===== src/rtl/vga_pkg.sv =====
// ----------------------------------------------------------------------------
// vga_pkg
// Shared definitions for the VGA sync decoder slice.
// Contents:
//   DEF_TOTAL_COLS / DEF_TOTAL_ROWS   default frame geometry (800 x 525)
//   DEF_ACTIVE_COLS / DEF_ACTIVE_ROWS default active area (640 x 480)
//   DEF_LOCK_FRAMES                   default good frames needed for lock
//   CNT_W                             width of the row/column counters
//   sync_lock_e                       lock tracker states
// ----------------------------------------------------------------------------
package vga_pkg;

    localparam int DEF_TOTAL_COLS  = 800;
    localparam int DEF_TOTAL_ROWS  = 525;
    localparam int DEF_ACTIVE_COLS = 640;
    localparam int DEF_ACTIVE_ROWS = 480;
    localparam int DEF_LOCK_FRAMES = 2;
    localparam int CNT_W           = 10;

    // SEARCH: waiting for the first VSync rise to align on.
    // TRACK : aligned, counting consecutive clean frames.
    // LOCKED: enough clean frames seen; any timing error drops back to TRACK.
    typedef enum logic [1:0] {
        SEARCH = 2'd0,
        TRACK  = 2'd1,
        LOCKED = 2'd2
    } sync_lock_e;

endpackage


===== src/rtl/vga_sync_decoder_if.sv =====
// ----------------------------------------------------------------------------
// vga_sync_decoder_if
// Bundles the sync inputs and the regenerated timing outputs of the decoder.
// Signals:
//   HSync, VSync        sync pair from the source (active-area high)
//   HSync_o, VSync_o    syncs delayed by one pixel clock
//   row, col            coordinates aligned to HSync_o / VSync_o
//   frame_start         one-cycle pulse at row 0, col 0 after a VSync rise
//   locked              timing verified against the expected geometry
// Modports:
//   master  the video source / consumer side (drives syncs, reads results)
//   slave   the decoder side (reads syncs, drives results)
// ----------------------------------------------------------------------------
interface vga_sync_decoder_if;
    import vga_pkg::*;

    logic             HSync;
    logic             VSync;
    logic             HSync_o;
    logic             VSync_o;
    logic [CNT_W-1:0] row;
    logic [CNT_W-1:0] col;
    logic             frame_start;
    logic             locked;

    modport master (
        output HSync,
        output VSync,
        input  HSync_o,
        input  VSync_o,
        input  row,
        input  col,
        input  frame_start,
        input  locked
    );

    modport slave (
        input  HSync,
        input  VSync,
        output HSync_o,
        output VSync_o,
        output row,
        output col,
        output frame_start,
        output locked
    );

endinterface


===== src/rtl/vga_sync_decoder_rise_det.sv =====
// ----------------------------------------------------------------------------
// rise_det
// One-cycle registered delay of a synchronous input plus a rising-edge flag
// formed from the live input against its delayed copy.
// Ports:
//   clk    pixel clock
//   rst_n  asynchronous active-low reset
//   d      input level
//   q      d delayed by one clock (0 in reset)
//   rise   high for the cycle in which d is 1 and q is still 0
// ----------------------------------------------------------------------------
module rise_det (
    input  logic clk,
    input  logic rst_n,
    input  logic d,
    output logic q,
    output logic rise
);

    // Delayed copy of the input; also serves as the decoder's sync output.
    always_ff @(posedge clk or negedge rst_n) begin
        if (!rst_n) begin
            q <= 1'b0;
        end else begin
            q <= d;
        end
    end

    // Combinational so the counters can react in the same cycle as the edge.
    assign rise = d & ~q;

endmodule


===== src/rtl/vga_sync_decoder.sv =====
// ----------------------------------------------------------------------------
// vga_sync_decoder
// Receive-side VGA timing recovery. Regenerates row/column coordinates from
// an incoming HSync/VSync pair, aligned to a one-cycle-delayed copy of the
// syncs, and checks the incoming timing against the expected frame geometry
// to report lock.
//
// Parameters:
//   TOTAL_COLS   pixel clocks per line
//   TOTAL_ROWS   lines per frame
//   ACTIVE_COLS  cycles per line with HSync high
//   ACTIVE_ROWS  lines per frame with VSync high
//   LOCK_FRAMES  consecutive good frames needed for lock (1..3)
// Ports:
//   clk      pixel clock
//   rst_n    asynchronous active-low reset
//   vid      vga_sync_decoder_if.slave (syncs in, coordinates/status out)
//   err_cnt  saturating count of timing error cycles
//            (only when SYNC_ERR_CNT_EN is defined)
// Build option:
//   SYNC_ERR_CNT_EN  adds the err_cnt port and its counter
// ----------------------------------------------------------------------------
module vga_sync_decoder
    import vga_pkg::*;
#(
    parameter int TOTAL_COLS  = DEF_TOTAL_COLS,
    parameter int TOTAL_ROWS  = DEF_TOTAL_ROWS,
    parameter int ACTIVE_COLS = DEF_ACTIVE_COLS,
    parameter int ACTIVE_ROWS = DEF_ACTIVE_ROWS,
    parameter int LOCK_FRAMES = DEF_LOCK_FRAMES
) (
    input  logic                clk,
    input  logic                rst_n,
    vga_sync_decoder_if.slave   vid
`ifdef SYNC_ERR_CNT_EN
    ,
    output logic [15:0]         err_cnt
`endif
);

    localparam logic [CNT_W-1:0] COL_LAST  = CNT_W'(TOTAL_COLS - 1);
    localparam logic [CNT_W-1:0] ROW_LAST  = CNT_W'(TOTAL_ROWS - 1);
    localparam logic [2:0]       LOCK_GOAL = 3'(LOCK_FRAMES);

    // Reject geometries the counters or the lock counter cannot represent.
    generate
        if (ACTIVE_COLS >= TOTAL_COLS || ACTIVE_ROWS >= TOTAL_ROWS ||
            TOTAL_COLS > (2 ** CNT_W) || TOTAL_ROWS > (2 ** CNT_W) ||
            LOCK_FRAMES < 1 || LOCK_FRAMES > 3) begin : g_bad_cfg
            $error("vga_sync_decoder: unsupported timing parameters");
        end
    endgenerate

    logic             hs_rise;
    logic             vs_rise;
    logic             hs_q;
    logic             vs_q;
    logic [CNT_W-1:0] row_q;
    logic [CNT_W-1:0] col_q;
    logic             frame_start_q;
    logic             locked_q;
    logic             at_line_end;
    logic             at_frame_end;
    logic             err;
    sync_lock_e       state;
    sync_lock_e       state_nx;
    logic [1:0]       good;
    logic [1:0]       good_nx;
    logic [2:0]       good_inc;

    rise_det u_hs_det (
        .clk   (clk),
        .rst_n (rst_n),
        .d     (vid.HSync),
        .q     (hs_q),
        .rise  (hs_rise)
    );

    rise_det u_vs_det (
        .clk   (clk),
        .rst_n (rst_n),
        .d     (vid.VSync),
        .q     (vs_q),
        .rise  (vs_rise)
    );

    assign vid.HSync_o     = hs_q;
    assign vid.VSync_o     = vs_q;
    assign vid.row         = row_q;
    assign vid.col         = col_q;
    assign vid.frame_start = frame_start_q;
    assign vid.locked      = locked_q;

    assign at_line_end  = (col_q == COL_LAST);
    assign at_frame_end = at_line_end && (row_q == ROW_LAST);

    // The counters trail the source by one clock, so a well-formed HSync or
    // VSync rise arrives while they still sit on the last column / last pixel.
    // A VSync rise takes precedence: the HSync rise that accompanies every
    // frame start is not checked separately.
    always_comb begin
        err = 1'b0;
        if (state != SEARCH) begin
            if (vs_rise) begin
                err = !at_frame_end;
            end else if (hs_rise) begin
                err = !at_line_end;
            end
        end
    end

    // Coordinate counters: free-run from reset and are realigned by every
    // VSync rise regardless of lock state.
    always_ff @(posedge clk or negedge rst_n) begin
        if (!rst_n) begin
            row_q         <= '0;
            col_q         <= '0;
            frame_start_q <= 1'b0;
        end else begin
            frame_start_q <= vs_rise;
            if (vs_rise) begin
                row_q <= '0;
                col_q <= '0;
            end else if (at_line_end) begin
                col_q <= '0;
                row_q <= (row_q == ROW_LAST) ? '0 : row_q + 1'b1;
            end else begin
                col_q <= col_q + 1'b1;
            end
        end
    end

    // Lock tracker state register. locked follows the next state so that it
    // reflects a transition one clock after the deciding sync edge.
    always_ff @(posedge clk or negedge rst_n) begin
        if (!rst_n) begin
            state    <= SEARCH;
            good     <= 2'd0;
            locked_q <= 1'b0;
        end else begin
            state    <= state_nx;
            good     <= good_nx;
            locked_q <= (state_nx == LOCKED);
        end
    end

    assign good_inc = {1'b0, good} + 3'd1;

    // Lock tracker next-state: errors reset the good-frame run, a clean
    // VSync rise extends it, and reaching the goal grants lock.
    always_comb begin
        state_nx = state;
        good_nx  = good;
        case (state)
            SEARCH: begin
                if (vs_rise) begin
                    state_nx = TRACK;
                    good_nx  = 2'd0;
                end
            end
            TRACK: begin
                if (err) begin
                    good_nx = 2'd0;
                end else if (vs_rise) begin
                    good_nx = good + 2'd1;
                    if (good_inc == LOCK_GOAL) begin
                        state_nx = LOCKED;
                    end
                end
            end
            LOCKED: begin
                if (err) begin
                    state_nx = TRACK;
                    good_nx  = 2'd0;
                end
            end
            default: begin
                state_nx = SEARCH;
                good_nx  = 2'd0;
            end
        endcase
    end

`ifdef SYNC_ERR_CNT_EN
    // Saturating error tally; only reset clears it.
    always_ff @(posedge clk or negedge rst_n) begin
        if (!rst_n) begin
            err_cnt <= 16'd0;
        end else if (err && (err_cnt != 16'hFFFF)) begin
            err_cnt <= err_cnt + 16'd1;
        end
    end
`endif

endmodule


===== src/flat_wrapper.sv =====
// flat-port wrapper written by rule: the top's interface ports become plain ports
module vga_sync_decoder_flat import vga_pkg::*;
#(
    parameter int TOTAL_COLS  = DEF_TOTAL_COLS,
    parameter int TOTAL_ROWS  = DEF_TOTAL_ROWS,
    parameter int ACTIVE_COLS = DEF_ACTIVE_COLS,
    parameter int ACTIVE_ROWS = DEF_ACTIVE_ROWS,
    parameter int LOCK_FRAMES = DEF_LOCK_FRAMES
)
  (clk, rst_n, vid_HSync, vid_VSync, vid_HSync_o, vid_VSync_o, vid_row, vid_col, vid_frame_start, vid_locked);
  vga_sync_decoder_if vid_i ();
  input  logic clk;
  input  logic rst_n;
  input wire logic [$bits(vid_i.HSync)-1:0] vid_HSync;
  input wire logic [$bits(vid_i.VSync)-1:0] vid_VSync;
  output wire logic [$bits(vid_i.HSync_o)-1:0] vid_HSync_o;
  output wire logic [$bits(vid_i.VSync_o)-1:0] vid_VSync_o;
  output wire logic [$bits(vid_i.row)-1:0] vid_row;
  output wire logic [$bits(vid_i.col)-1:0] vid_col;
  output wire logic [$bits(vid_i.frame_start)-1:0] vid_frame_start;
  output wire logic [$bits(vid_i.locked)-1:0] vid_locked;
  assign vid_i.HSync = vid_HSync;
  assign vid_i.VSync = vid_VSync;
  assign vid_HSync_o = vid_i.HSync_o;
  assign vid_VSync_o = vid_i.VSync_o;
  assign vid_row = vid_i.row;
  assign vid_col = vid_i.col;
  assign vid_frame_start = vid_i.frame_start;
  assign vid_locked = vid_i.locked;
  vga_sync_decoder #(.TOTAL_COLS(TOTAL_COLS), .TOTAL_ROWS(TOTAL_ROWS), .ACTIVE_COLS(ACTIVE_COLS), .ACTIVE_ROWS(ACTIVE_ROWS), .LOCK_FRAMES(LOCK_FRAMES)) u_core (.clk(clk), .rst_n(rst_n), .vid(vid_i));
endmodule

===== config.mk =====
export PLATFORM = asap7
export DESIGN_NAME = vga_sync_decoder_flat
export DESIGN_NICKNAME = d
export VERILOG_FILES = /design/src/rtl/vga_pkg.sv /design/src/rtl/vga_sync_decoder_if.sv /design/src/rtl/vga_sync_decoder_rise_det.sv /design/src/rtl/vga_sync_decoder.sv /design/src/flat_wrapper.sv
export SDC_FILE = /design/constraint.sdc
export NUM_CORES = 1
export LEC_CHECK = 0
export BUFFER_PORTS_ARGS = -buffer_cell BUFx2_ASAP7_75t_R
export CAP_MARGIN = 25
export CORE_UTILIZATION = 35
export CORNER = BC
export DETAILED_ROUTE_END_ITERATION = 6
export PLACE_DENSITY = 0.56
export SYNTH_ARGS = -nofsm -noshare
export SYNTH_HDL_FRONTEND = slang
export SYNTH_SLANG_ARGS = --single-unit

===== constraint.sdc =====
# times in ps, capacitances in fF
create_clock -name clk -period 410 [get_ports clk]
set_input_delay 61.5 -clock clk [delete_from_list [all_inputs] [get_ports clk]]
set_output_delay 61.5 -clock clk [all_outputs]
set_load 5 [all_outputs]

==> summary.md <==
| Metric | Value |
|---|---|
| Run status | finished, final reports clean |
| Drt total wl | approximately 380 µm |
| RePlAce Congestion | 0.5100 |
| Clk slew on worst S/H paths | 33 ps |
| Diode count | 0 |
| Worst slew pin tran | between 100 and 150 ps |
| Critical-path cell list | NAND2x1, INVx1, AND4x1, OA21x2, OR3x2 |
| Synth Instances | roughly 160 |
| Via density | 5.739 |
| Worst reg2reg path endpoint | u_core.good[0]$_DFFE_PN0P_ |
| Final Hold Fails | 0 |
| Util after Layout | 44.78% |
| HPWL Detailed | 274.8 µm |
| Max-slew headroom | a little under three fifths |
| Register-to-register setup slack | between 150 and 200 ps |
| CP peak stage delay | 65 ps |
| Mean post-synth cell area | around 0.14 µm² |
| Post-CTS resize count | 0 |
| Die Ht | around 9.9 µm |
| Vias in the first global route | roughly 1,400 |
| Final Setup Violations | 0 |
| DIE WIDTH | 9.888 µm |
| Clk sink count | 27 |
| First-pass GRT wire length | approximately 640 µm |
| GR Overflow Total | 0 |
| Slowest cell on the critical path | NAND2x1 |
| Clock power share | 23.4% |
| Part of the power in registers | 47.4% |
| Peak VDD IR | ~1300 µV |
| Pin count of the biggest net entering global routing | 28 |
| # rows | 28 |
| Final worst path period need | roughly 220 ps |
| Worst EP arrival | around 260 ps |
| Layout fillers | ~320 |
| Nets | around 210 |
| Initial Util | a little under two fifths |
| Worst flop-to-flop path startpoint | u_core.u_vs_det.q$_DFF_PN0_ |
| Worst-Skew Late Latency | 38 ps |
| Total track usage | a little under 5% |
| Slew Limit Fails | 0 |
| Inserted Clock Buffers | 3 |
| Htree depth | 1 |
| P_int | roughly 0.00011 W |
| Worst Hold End | u_core.u_vs_det.q$_DFF_PN0_ |
| Synth cell types | 36 |
| Worst hold path class | input port to flop |
| Critical path required time | between 400 and 500 ps |
| Final setup margin | ~190 ps |
| RSZ-0062 raised after global routing | false |
| PortBufs | 27 |
| R2R cell count | 5 |
| DP Worst Slack | 163.0 ps |
| Lkg Pwr | 12.88 nW |
| Yosys reg bits | 27 |
| Ys Warns | 1 |
| Post-synth top area share | 46.99% |
| First DRT Iteration DRCs | 34 |
| Fraction of layout cells with a size suffix above 1 | 31.25% |
| Critical path's top delay family | simple AND/OR/NAND/NOR gates |
| Min-delay src | vid_VSync |
| Maximum fanout along the worst path | 27 |
| Maximum Capacitance Violations | 0 |
| Sequential area share after synthesis | 46.99% |
| CTS tree | done |
| Hold depth | 1 |
| Post-synth ARST share | 100.0% |
| WS Path Type | flop to flop |
| CTS Root Cell | BUFx2 |
| Tcrit/Tclk final | between 50% and 60% |
| Drt drc | 0 |
| Ports | 28 |
| Synth top area cells | DFFASRHQNx1 (47%), INVx1 (5.8%), AND2x2 (4.4%) |
| Area growth from synthesis to layout | 21.68% |
| Core Box Area | between 50 and 60 µm² |
| Mapped Area | 21.78 µm² |
| Die area | just under 100 µm² |
| FMAX | around 4500 MHz |
| Remaining antenna violation count | 0 |
| Total setup buffers inserted after CTS | 0 |
| 1st-pass router iterations | 3 |
| Hold_buf cts | 0 |
| PD cells | around 6900 mW/mm² |
| Routed len/inst | around 1.4 µm |
| Hold_ws | 19.49 ps |
| Largest area contributor in the synthesized netlist | DFFASRHQNx1 |
| Most used DFF post-synth | DFFASRHQNx1 |
| Area after DPL | about 26 µm² |
| Combinational share of power | between 20% and 30% |
| Via count | between 1,500 and 2,000 |
| Design Area, Final | around 27 µm² |
| Sw Ratio | around 39% |
| Clk buf depth | 2 |
| Worst Path Buf+Inv | 1 |
| Net switching power | slightly above 0.00007 W |
| Setup Total Neg Slack | 0 ps |
| Crit start category | flop |
| Critical Path End Type | flop |
| Clock skew | a little under 4 ps |
==> state kept, by name, indices dropped and copies added, names as in the netlist <==
signal	count
u_core.vid.row	10
u_core.vid.frame_start	1
u_core.vid.col	10
u_core.u_hs_det.q	1
u_core.state	2
u_core.good	2
u_core.u_vs_det.q	1
==> Yosys cell counts, types with 3 or more instances <==
master	instances
AO21x1	11
OR3x1	4
AND4x1	5
OR4x1	5
BUFx2	3
AND3x1	10
DFFASRHQNx1	27
OA21x2	6
AND2x2	11
INVx1	29
NOR2x1	4
NAND2x1	9
XNOR2x1	4
==> stage by stage <==
stage | instances | power, W
after floorplan | 181 | 0.0001301
after global placement | 260 | 0.0001429
after detailed placement | 260 | 0.0001428
after CTS | 264 | 0.0001846
after global routing | 264 | 0.0001901
final | 264 | 0.0001830
==> power by group through the flow <==
stage               registers (W)  logic (W)  clock network, W
floorplan               0.0000870  0.0000432                 0
global placement        0.0000891  0.0000538                 0
detailed placement      0.0000893  0.0000536                 0
CTS                     0.0000870  0.0000537         0.0000439
global route            0.0000879  0.0000559         0.0000463
finish                  0.0000868  0.0000534         0.0000428
==> routing by layer <==
layer  global-route usage (%)  vias to the layer above  part of all wire, %  wire length [µm]
M4                      1.819                       16                  8.1                31
M5                      1.809                        0                  2.6                10
M3                      8.795                       72                   46               175
M1                          -                      586                    -                 -
M6                          0                        0                    0                 0
M2                      12.05                      841                   43               165
M7                          0                        -                    0                 0
==> final cells by class <==
type	count	area, µm²	area share [%]
clock buffer	4	0.2916	1.100
tie	27	1.181	4.455
inverter	30	1.327	5.006
timing repair buffer	27	1.968	7.426
multi-input combinational	93	9.871	37.24
tap	56	1.633	6.161
sequential	27	10.24	38.61
==> kinds of logic (layout without fill, tap and decap cells) <==
kind of cell              after synthesis  count (layout)  share of synthesized area [%]
AOI/OAI and AO/OA                      24              24                          11.18
xor gates and xnor gates                7               7                          5.422
buffers and inverters                  34              61                          7.497
DFF                                    27              27                          46.99
other                                   1              27                         0.2008
and+or+nand+nor                        62              62                          28.71
==> worst max path at each step <==
stage / cells after the start / start / end / slack (ps)
finish: 5 / u_core.u_vs_det.q$_DFF_PN0_ / u_core.good[0]$_DFFE_PN0P_ / 188
global route: 5 / u_core.u_vs_det.q$_DFF_PN0_ / u_core.good[0]$_DFFE_PN0P_ / 175
CTS: 5 / u_core.u_vs_det.q$_DFF_PN0_ / u_core.good[0]$_DFFE_PN0P_ / 187
detailed placement: 6 / vid_VSync / u_core.good[0]$_DFFE_PN0P_ / 163
global placement: 6 / vid_VSync / u_core.good[0]$_DFFE_PN0P_ / 164
floorplan: 6 / u_core.vid.col[0]$_DFF_PN0_ / u_core.good[0]$_DFFE_PN0P_ / 209
==> cell usage in the layout (no fill, tap or decap), types with 2 or more instances in the layout <==
master / n
DFFASRHQNx1: 27
AO21x1: 11
AO32x1: 2
INVx1: 29
XNOR2x1: 4
OR5x1: 2
XNOR2x2: 2
OR4x1: 5
AND3x1: 10
AND4x1: 5
OA21x2: 6
TIEHIx1: 27
OR3x2: 2
AND2x2: 11
OR3x1: 4
NOR2x1: 4
NAND2x1: 9
BUFx2: 31
No activity file was read; power rests on OpenSTA's default activity.
